<file path="config.mk">
export PLATFORM = ihp-sg13g2
export DESIGN_NAME = exp_controller
export DESIGN_NICKNAME = d
export VERILOG_FILES = /design/src/rtl/exp_pkg.sv /design/src/rtl/exp_controller.sv
export SDC_FILE = /design/constraint.sdc
export NUM_CORES = 1
export LEC_CHECK = 0
export ABC_AREA = 1
export BUFFER_PORTS_ARGS = -buffer_cell sg13g2_buf_2
export CAP_MARGIN = 20
export CORE_AREA = 24 24 87 90
export CTS_BUF_LIST = sg13g2_buf_8
export DETAILED_ROUTE_END_ITERATION = 8
export DIE_AREA = 0 0 111 114
export MAX_ROUTING_LAYER = Metal4
export PLACE_DENSITY = 0.45
export SLEW_MARGIN = 10
export SYNTH_ARGS = -nofsm -noshare
export SYNTH_HDL_FRONTEND = slang
export SYNTH_SLANG_ARGS = --single-unit
</file>
<file path="constraint.sdc">
create_clock -name clk -period 1.9 [get_ports clk]
set_input_delay 0.285 -clock clk [delete_from_list [all_inputs] [get_ports clk]]
set_output_delay 0.285 -clock clk [all_outputs]
set_load 0.005 [all_outputs]
</file>
<file path="src/rtl/exp_pkg.sv">
// Shared types for the e^x series controller and its datapath: FSM state
// encoding and the 13-bit datapath control bundle.
package exp_pkg;

  localparam int unsigned EXP_STATE_W = 3;
  localparam int unsigned EXP_CTRL_W  = 13;

  typedef enum logic [EXP_STATE_W-1:0] {
    IDLE  = 3'd0,
    REL   = 3'd1,
    LOAD  = 3'd2,
    MUL_X = 3'd3,
    MUL_C = 3'd4,
    ACC   = 3'd5,
    DONE  = 3'd6
  } exp_state_t;

  typedef struct packed {
    logic zx;
    logic initx;
    logic ldx;
    logic zt;
    logic initt;
    logic ldt;
    logic zr;
    logic initr;
    logic ldr;
    logic zc;
    logic ldc;
    logic enc;
    logic s;
  } exp_ctrl_t;

  // Datapath control lines asserted in each state.
  function automatic exp_ctrl_t exp_ctrl_decode(input exp_state_t st);
    exp_ctrl_t c;
    c = '0;
    case (st)
      LOAD: begin
        c.ldx   = 1'b1;
        c.initt = 1'b1;
        c.initr = 1'b1;
        c.zc    = 1'b1;
      end
      MUL_X: c.ldt = 1'b1;
      MUL_C: begin
        c.ldt = 1'b1;
        c.s   = 1'b1;
      end
      ACC: begin
        c.ldr = 1'b1;
        c.enc = 1'b1;
      end
      default: c = '0;
    endcase
    return c;
  endfunction

endpackage

</file>
<file path="src/rtl/exp_controller.sv">
// Control FSM for the Taylor-series e^x datapath; one term per MUL_X/MUL_C/ACC loop.
// Optional abort input enabled by defining EXP_CTRL_ABORT_EN.
module exp_controller
  import exp_pkg::*;
#(
  parameter bit WAIT_RELEASE = 1'b1,
  parameter bit DONE_PULSE   = 1'b0
) (
  input  logic clk,
  input  logic rst,
  input  logic start,
  input  logic co,
`ifdef EXP_CTRL_ABORT_EN
  input  logic abort,
`endif
  output logic zx,
  output logic initx,
  output logic ldx,
  output logic zt,
  output logic initt,
  output logic ldt,
  output logic zr,
  output logic initr,
  output logic ldr,
  output logic zc,
  output logic ldc,
  output logic enc,
  output logic s,
  output logic ready,
  output logic done
);

  exp_state_t state_q, state_d;
  exp_ctrl_t  ctrl_q, ctrl_d;
  logic       ready_q, ready_d;
  logic       done_q, done_d;
  logic       abort_hit;

  // Next-state logic; abort overrides every transition out of a busy state.
  always_comb begin
    state_d   = state_q;
    abort_hit = 1'b0;
    case (state_q)
      IDLE, DONE: begin
        if (start) begin
          if (WAIT_RELEASE) state_d = REL;
          else              state_d = LOAD;
        end else if ((state_q == DONE) && DONE_PULSE) begin
          state_d = IDLE;
        end
      end
      REL:     if (!start) state_d = LOAD;
      LOAD:    state_d = MUL_X;
      MUL_X:   state_d = MUL_C;
      MUL_C:   state_d = ACC;
      ACC: begin
        if (co) state_d = DONE;
        else    state_d = MUL_X;
      end
      default: state_d = IDLE;
    endcase
`ifdef EXP_CTRL_ABORT_EN
    if (abort && (state_q != IDLE) && (state_q != DONE)) begin
      state_d   = IDLE;
      abort_hit = 1'b1;
    end
`endif
  end

  // Output decode from the next state so the registered outputs track state_q exactly.
  always_comb begin
    ctrl_d    = exp_ctrl_decode(state_d);
    ctrl_d.zr = abort_hit;
    ready_d   = (state_d == IDLE) || (state_d == DONE);
    done_d    = (state_d == DONE);
  end

  always_ff @(posedge clk) begin
    if (rst) begin
      state_q <= IDLE;
      ctrl_q  <= '0;
      ready_q <= 1'b1;
      done_q  <= 1'b0;
    end else begin
      state_q <= state_d;
      ctrl_q  <= ctrl_d;
      ready_q <= ready_d;
      done_q  <= done_d;
    end
  end

  assign zx    = ctrl_q.zx;
  assign initx = ctrl_q.initx;
  assign ldx   = ctrl_q.ldx;
  assign zt    = ctrl_q.zt;
  assign initt = ctrl_q.initt;
  assign ldt   = ctrl_q.ldt;
  assign zr    = ctrl_q.zr;
  assign initr = ctrl_q.initr;
  assign ldr   = ctrl_q.ldr;
  assign zc    = ctrl_q.zc;
  assign ldc   = ctrl_q.ldc;
  assign enc   = ctrl_q.enc;
  assign s     = ctrl_q.s;
  assign ready = ready_q;
  assign done  = done_q;

endmodule

</file>
==> flow_metrics.tcl, run 1 <==
set metrics [dict create \
    die_w_um 111 \
    hold_start "rst" \
    drt_pre_antenna_iters 2 \
    largest_family_of_logic_cells_by_synthesized_area "simple AND/OR/NAND/NOR gates" \
    end_kind "register" \
    postCtsHoldBufs 0 \
    timing.slew.headroom 0.934 \
    clock-sinks 9 \
    clkSlewWorstSetupHoldPaths_ns 0.03 \
    htreeDepth 1 \
    pins_over_their_fanout_limit 0 \
    cts.repair_timing.setup_buffer_count 0 \
    ant_nets 0 \
    power_per_cell_area_nw_per_um2 426 \
    synth-compound-area-share 0.0358 \
    num_tap_cells 0 \
    worst-slew-pin-transition_ns 0.166 \
    slowest_delay_ns 0.27 \
    crit_buf_inv 0 \
    worstPathMaxFanout 8 \
    critPathRequiredTime_ns 1.91 \
    filler_cell_count 268 \
    dp_slack_ns 0.943 \
    synthDominantCellAreaShare 0.483 \
    clock_tree_from_tritoncts "done" \
    synth-seq-cells 9 \
    timing_max_transition_violations_final 0 \
    detail_route.drc_violations 0 \
    max-vdd-ir-drop_mv 0.941 \
    wl_um 1630 \
    antenna_found_initial 0 \
    post_synth_and_or_nand_nor_area_fraction 0.344 \
    ctsLongestPathBuffers 2 \
    first_global_vias 413 \
    antennaDiodeCount 0 \
    rsz0062_at_grt "no" \
    numCtsBuffers 3 \
    report.power.total_w 0.000480 \
    ys_top_cells_by_area "dfrbpq_1 48%, nand2_2 8.3%, buf_1 7.2%, nor2_1 6.4%, nand3_1 5.0%" \
    post-dp-hpwl_um 1350 \
    initial_core_util 0.240 \
    synthesis.area_um2 913 \
    crit-reg2reg-launch "state_q[0]" \
    timing.critical_path.cells "nor2_2 > nand2_2 > nand2_1 > nor3_1 > nand2_1 > nand2_2 > nand2_2 > nand2_2" \
    synth_sequential_area_ratio 0.483 \
    post_synth_xor_area_fraction 0 \
    multi_input_comb_area_um2 347 \
    rows 16 \
    timing.max_cap.violations 0 \
    finalHoldWorstSlack_ns 0.337 \
    synth_ff_type "dfrbpq_1" \
    worst_setup_path_endpoint "ready" \
    routed_wire_length_per_instance_um 19.9 \
    gr-usage-all-layers 0.0280 \
    postLayoutSetupSlackWorst_ns 0.986 \
    fin_crit_ns 0.914 \
    drive_gt1_frac 0.378 \
    synth_cell_type_count 19 \
    register_area_um2 441 \
    die_height_um 114 \
    crit_path_start_kind "register" \
    final_setup_violations 0 \
    worstPathArrival_ns 0.92 \
    globalplace.congestion 0.615 \
    count_of_placed_standard_cells_in_the_final_layout_fillers_left_out 82 \
    tns_ns 0 \
    floorplan.die_area_um2 12700 \
    grt_overflow_total 0 \
    fmax_mhz 1090 \
    crit-reg2reg-capture "ready" \
    worst_setup_path_startpoint "state_q[0]" \
    layout.nets 87 \
    reg2reg_path_depth 8 \
    grt_first_pass_wirelength_um 2610 \
    placed_cells 78 \
    synth_largest_area_cell "dfrbpq_1" \
    yosys-top-cells-count "9 x buf_1, 9 x dfrbpq_1, 8 x nor2_1, 7 x nand2_2" \
    areaGrowthSynthToFinish_pct 23.7 \
    cts.repair.resized 0 \
    clock_tree.root_cell "buf_8" \
    finalHoldViolCount 0 \
    number_of_ports_placed_on_the_die_boundary 19 \
    timing.setup.critical_path_class "reg -> reg" \
    buffer_ports.inserted 13 \
    clkLatencyLatePin_ns 0.12 \
    crit_path_top_delay_cell "dfrbpq_1" \
    min-delay-path-class "in -> reg" \
    synthMuxAreaShare 0 \
    power.static_leakage_nw 171 \
    number_of_warnings_reported_in_the_yosys_synthesis_log 1 \
    viasPerCell 4.54 \
    routed_via_count 372 \
    final.period_utilization 0.481 \
    grt_start_max_net_pins 9 \
    syn_area_per_cell_um2 14.7 \
    top_cell_family_by_delay_on_the_critical_path "simple AND/OR/NAND/NOR gates" \
    gate_count_of_the_mapped_netlist 62 \
    clock-skew-final_ns 0.00179 \
    worstSetupPathDepth 8 \
    detailedRoute.firstIterationViolations 30 \
    r2r_setup_slack_ns 0.99 \
    outcome "finished clean" \
    critical_path.most_common_cell "nand2_2" \
    placeableCoreArea_um2 3800 \
]
-- state kept, by name (all words and copies together), names as in the netlist --
signal   cells
done         1
enc          1
ldt          1
ready        1
s            1
state_q      3
zc           1
-- report_power, final --
group | internal (W) | switching, W
logic | 0.0000162 | 0.0000224
clock network | 0.000118 | 0.0000508
registers | 0.000267 | 0.00000603
-- cells by family (layout without fill, tap and decap cells) --
family                 after synthesis  after routing
AOI/OAI and AO/OA                    3              3
buffers and inverters               14             22
DFF                                  9              9
other                                2             14
and+or+nand+nor                     34             34
-- cell usage in the layout, fill, tap and decap left out, types with 4 or more instances in the layout --
| cell | netlist | layout |
|---|---|---|
| buf_2 | 0 | 13 |
| dfrbpq_1 | 9 | 9 |
| tiehi | 1 | 9 |
| nor2_1 | 8 | 8 |
| nand2_2 | 7 | 7 |
| nand3_1 | 5 | 5 |
| nand2_1 | 5 | 5 |
| tielo | 1 | 5 |
| inv_1 | 3 | 4 |
-- final cells by class --
type	instances	share of cell area
timing repair buffer	13	0.105
multi-input combinational	37	0.307
sequential	9	0.391
clock inverter	1	0.00482
tie	14	0.0900
clock buffer	3	0.0627
inverter	5	0.0402
-- how the worst min path moves through the flow --
stage | slack [ns] | depth (start not counted) | end
6_report | 0.34 | 2 | state_q[0]
5_1_grt | 0.35 | 2 | state_q[0]
4_1_cts | 0.34 | 2 | state_q[0]
3_5_place_dp | 0.37 | 2 | enc
3_3_place_gp | 0.37 | 2 | enc
2_1_floorplan | 0.33 | 1 | enc
-- per-stage QoR --
stage | area [µm²] | util
CTS | 1130 | 0.297
global route | 1130 | 0.297
finish | 1130 | 0.297
global placement | 1050 | 0.277
floorplan | 1000 | -
detailed placement | 1050 | 0.277
-- per-layer routing --
metal / wire length (µm) / track usage / part of all wire
Metal2: 920 / 0.0544 / 0.56
Metal3: 712 / 0.0293 / 0.44
Metal4: 0 / 0 / 0
Metal5: 0 / - / 0
(Power assumes the default switching activity.)
==> run 2: changes to the inputs <==
- PLACE_DENSITY: 0.45 -> 0.46
- clock period: 1.9 -> 0.8 ns (I/O delays scaled with it)
==> run 2 against run 1 <==
Against the previous run: the run now ends with setup timing unresolved; power up 140%; sequential share of layout area decreased by 2.9 points; clock power rose by 140%; register-to-register slack got worse by 1.0 ns; critical path depth rose by 1; core utilization rose by 2.8 points; design area rose by 9.5%; via count up 9.9%; cell count increased by 15%.
==> flow_metrics.tcl, run 2 (synthesized netlist as in run 1, its figures left out) <==
set metrics [dict create \
    wl_um 1760 \
    numCtsBuffers 3 \
    rsz0062_at_grt "yes" \
    die_height_um 114 \
    num_tap_cells 0 \
    final_common_cell "buf_2" \
    clock_tree.root_cell "buf_8" \
    critPathRequiredTime_ns 0.81 \
    postLayoutSetupSlackWorst_ns -0.0336 \
    grt_first_pass_wirelength_um 2790 \
    ant_nets 0 \
    timing.max_cap.violations 0 \
    post-dp-hpwl_um 1460 \
    number_of_ports_placed_on_the_die_boundary 19 \
    finish.utilization 0.325 \
    detailedRoute.firstIterationViolations 11 \
    timing.setup.critical_path_class "reg -> reg" \
    crit-reg2reg-launch "state_q[1]" \
    worst_setup_path_startpoint "state_q[1]" \
    timing.slew.headroom 0.945 \
    die_w_um 111 \
    drive_gt1_frac 0.394 \
    worst-slew-pin-transition_ns 0.139 \
    htreeDepth 1 \
    viasPerCell 4.35 \
    fin_crit_ns 0.834 \
    metal4WireLength_um 9 \
    routed.top_layer "Metal4" \
    antenna_found_initial 0 \
    min-delay-path-class "in -> reg" \
    power.static_leakage_nw 165 \
    routed_wire_length_per_instance_um 18.8 \
    layout_common_cells "13 x buf_2, 12 x buf_1, 9 x tiehi" \
    grt_overflow_total 0 \
    registers.top_by_ff_count "state_q" \
    layout.nets 99 \
    final.period_utilization 1.04 \
    buffer_ports.inserted 13 \
    initial_core_util 0.240 \
    worstPathArrival_ns 0.85 \
    areaGrowthSynthToFinish_pct 35.4 \
    clock_tree_from_tritoncts "done" \
    power_per_cell_area_nw_per_um2 943 \
    reg2reg_path_depth 9 \
    outcome "complete, but fails checks" \
    globalplace.congestion 0.625 \
    clkLatencyLatePin_ns 0.12 \
    hold-path-cell-count 2 \
    hold_start "rst" \
    drt_pre_antenna_iters 4 \
    fmax_mhz 1200 \
    gr-usage-all-layers 0.0306 \
    antennaDiodeCount 0 \
    final_setup_violations 4 \
    floorplan.die_area_um2 12700 \
    end_kind "register" \
    rows 16 \
    grt_start_max_net_pins 9 \
    violations "setup timing" \
    clock-skew-final_ns 0.00266 \
    detail_route.drc_violations 0 \
    clock-sinks 9 \
    ctsLongestPathBuffers 2 \
    clkSlewWorstSetupHoldPaths_ns 0.03 \
    routed_via_count 409 \
    max-vdd-ir-drop_mv 6.15 \
    crit_path_start_kind "register" \
    worstPathMaxFanout 5 \
    routed_wire_length_on_metal3_um 722 \
    placeableCoreArea_um2 3800 \
    timing_max_transition_violations_final 0 \
    first_global_vias 431 \
    pins_over_their_fanout_limit 0 \
    finalHoldViolCount 0 \
    postCtsHoldBufs 0 \
    tns_ns -0.0821 \
    drt-metal2-wl_um 1030 \
    largest_register_ff_count 3 \
]
[run 2: cell count changes in the layout (fill, tap and decap cells not counted), sizes merged]
cell	before	now
buf	16	28
[run 2: path summary, 6_finish.rpt]
kind / slack [ns] / endpoint
setup / recovery: -0.03 / ready
setup reg to reg: -0.03 / ready
hold / removal: 0.17 / done
hold reg to reg: 0.38 / enc
[run 2: metal layers]
| layer | GRT usage | vias to the layer above |
|---|---|---|
| Metal4 | 0 | 0 |
| Metal1 | - | 241 |
| Metal5 | - | - |
| Metal3 | 0.0298 | 6 |
| Metal2 | 0.0621 | 162 |
[run 2: area by class of cell]
type                       instances  area [µm²]
tie                               14         102
clock inverter                     1        5.44
fill                             263        2570
timing repair buffer              25         205
sequential                         9         446
inverter                           5        45.4
clock buffer                       3        70.8
multi-input combinational         37         361
[run 2: what timing repair did]
| item | CTS | global route |
|---|---|---|
| setup buffers | 4 | 0 |
| gates resized for setup | 6 | 0 |
| setup endpoints to repair | 7 | 8 |
| pin swaps | 3 | 2 |
| endpoints found under the hold margin | 0 | 0 |
[run 2: metrics by stage]
step	area [µm²]	hold WS [ns]	power [W]	setup slack (ns)	cells
final	1240	0.170	0.00116	-0.0336	94
after CTS	1240	0.172	0.00118	-0.0470	95
after global placement	1120	0.304	0.000754	-0.0946	87
after detailed placement	1120	0.305	0.000754	-0.0970	87
after floorplan	1000	0.176	0.000717	0.00713	74
after global routing	1240	0.181	0.00122	-0.0973	94
[run 2: power breakdown]
group          total [W]  switching (W)  internal (W)
Sequential      0.000651      0.0000139      0.000637
Combinational   0.000108      0.0000588     0.0000488
Clock           0.000406       0.000126      0.000280
[run 2: critical path, cell delays in order, from the launching register on]
cell and delay, ns:
dfrbpq_2 0.22, inv_8 0.04, nand2_2 0.04, nor2b_2 0.05, nor2_2 0.05, nand3_1 0.14, nand2_2 0.06, nand2_2 0.05
nand2_2 0.03, nand2_2 0.04
==> run 3: changes to the inputs <==
- ABC_AREA: 1 -> default
- TNS_END_PERCENT: default -> 1
==> run 3 against run 2 <==
Against the previous run: the flow now finishes without violations; core utilization fell by 3.8 points; power fell by 4.6%; hold slack improved by 0.0020 ns; largest cell class unchanged; flip-flop and latch count did not move; global-route usage fell by 0.51 points; fmax rose by 18%; via count fell by 4.4%; register-to-register slack improved by 0.13 ns; design area fell by 12%; critical path depth fell by 6; cell count fell by 17%; combinational power fell by 28%.
==> flow_metrics.tcl, run 3 <==
set metrics [dict create \
    outcome "finished clean" \
    timing_max_transition_violations_final 0 \
    report.power.total_w 0.00111 \
    drt_pre_antenna_iters 2 \
    final_setup_violations 0 \
    clock-skew-final_ns 0.000226 \
    finish.utilization 0.287 \
    postCtsHoldBufs 0 \
    clkLatencyLatePin_ns 0.12 \
    fin_crit_ns 0.705 \
    floorplan.die_area_um2 12700 \
    viasPerCell 5.01 \
    worstPathMaxFanout 8 \
    crit_path_start_kind "register" \
    rows 16 \
    areaGrowthSynthToFinish_pct 20.4 \
    synth_largest_area_cell "dfrbpq_1" \
    yosys-top-cells-count "9 x buf_1, 9 x dfrbpq_1, 5 x a21oi_1, 4 x o21ai_1" \
    clkSlewWorstSetupHoldPaths_ns 0.02 \
    rsz0062_at_grt "no" \
    htreeDepth 1 \
    pins_over_their_fanout_limit 0 \
    num_tap_cells 0 \
    clock-sinks 9 \
    synthDominantCellAreaShare 0.486 \
    final.period_utilization 0.881 \
    antenna_found_initial 0 \
    initial_core_util 0.239 \
    gr-usage-all-layers 0.0255 \
    syn_area_per_cell_um2 16.2 \
    detail_route.drc_violations 0 \
    ctsLongestPathBuffers 2 \
    timing.max_cap.violations 0 \
    power_per_cell_area_nw_per_um2 1020 \
    routed_via_count 391 \
    wl_um 1540 \
    placeableCoreArea_um2 3800 \
    ys_top_cells_by_area "dfrbpq_1 49%, buf_8 7.8%, buf_1 7.2%, a21oi_1 5.0%, o21ai_1 4.0%" \
    power.static_leakage_nw 173 \
    synthesis.area_um2 907 \
    first_global_vias 382 \
    grt_overflow_total 0 \
    synth-seq-cells 9 \
    min-delay-path-class "in -> reg" \
    max-vdd-ir-drop_mv 2.67 \
    filler_cell_count 264 \
    drive_gt1_frac 0.244 \
    layout_common_cells "14 x buf_2, 9 x tiehi, 8 x dfrbpq_1" \
    grt_start_max_net_pins 9 \
    cts.repair_timing.setup_buffer_count 0 \
    hold-path-cell-count 2 \
    ant_nets 0 \
    end_kind "register" \
    buffer_ports.inserted 13 \
    synth_cell_type_count 22 \
    timing.slew.headroom 0.940 \
    number_of_warnings_reported_in_the_yosys_synthesis_log 1 \
    dp_slack_ns 0.0401 \
    largest_register_ff_count 3 \
    die_height_um 114 \
    critPathRequiredTime_ns 0.81 \
    timing.setup.critical_path_class "reg -> reg" \
    reg2reg_path_depth 3 \
    postLayoutSetupSlackWorst_ns 0.0953 \
    grt_first_pass_wirelength_um 2330 \
    layout.nets 83 \
    die_w_um 111 \
    finalHoldViolCount 0 \
    clock_tree_from_tritoncts "done" \
    final_common_cell "buf_2" \
    detailedRoute.firstIterationViolations 15 \
    worst-slew-pin-transition_ns 0.150 \
    gate_count_of_the_mapped_netlist 56 \
    registers.top_by_ff_count "state_q" \
    clock_tree.root_cell "buf_8" \
    synth_sequential_area_ratio 0.486 \
    post-dp-hpwl_um 1280 \
    worstPathArrival_ns 0.71 \
    antennaDiodeCount 0 \
    number_of_ports_placed_on_the_die_boundary 19 \
    synth_ff_type "dfrbpq_1" \
    routed_wire_length_per_instance_um 19.7 \
    numCtsBuffers 3 \
    globalplace.congestion 0.640 \
    tns_ns 0 \
    fmax_mhz 1420 \
]
==> run 3: routing by layer <==
layer	vias to the layer above	global-route usage	wire, µm
Metal4	0	0	0
Metal1	215	-	-
Metal5	-	-	0
Metal2	176	0.0359	625
Metal3	0	0.0367	910
==> run 3: cell type report <==
cell class                 count  area, µm²  share of cell area
timing repair buffer          18        156               0.143
inverter                       3       16.3              0.0150
multi-input combinational     30        299               0.274
sequential                     9        443               0.405
tie                           14        102              0.0930
clock buffer                   3       70.8              0.0648
clock inverter                 1       5.44             0.00498
==> run 3: final timing paths <==
path              slack, ns         end       start
setup / recovery        0.1       ready  state_q[1]
hold / removal         0.17  state_q[1]         rst
setup reg to reg        0.1       ready  state_q[1]
hold reg to reg        0.35         ldt  state_q[1]
==> run 3: what timing repair did <==
action                                  CTS  global route
gates resized for setup                   0             2
endpoints found under the hold margin     0             0
endpoints found under the setup margin    0             3
==> run 3: power breakdown <==
| part | internal [W] | switching [W] | total [W] |
|---|---|---|---|
| logic | 0.0000371 | 0.0000405 | 0.0000776 |
| clock network | 0.000279 | 0.000113 | 0.000392 |
| registers | 0.000629 | 0.0000119 | 0.000641 |
==> run 3: logic make-up (layout without fill, tap and decap cells) <==
family | Yosys count | after routing | share of synthesized area
other | 2 | 14 | 0.0160
AOI/OAI and AO/OA | 11 | 11 | 0.120
xor gates and xnor gates | 1 | 1 | 0.0160
buffers and inverters | 15 | 25 | 0.168
DFF | 9 | 9 | 0.486
and+or+nand+nor | 18 | 18 | 0.194
==> run 3: stage by stage <==
stage                     hold slack [ns]  cell area [µm²]  instances
after floorplan                     0.173              994         68
after global placement              0.302             1010         74
after detailed placement            0.298             1010         74
after CTS                           0.167             1090         78
after global routing                0.173             1090         78
final                               0.172             1090         78
==> run 3: critical path, cell delays in order, from the launching register on <==
cell	delay, ns
dfrbpq_2	0.21
buf_2	0.11
nor4_1	0.16
or3_1	0.12
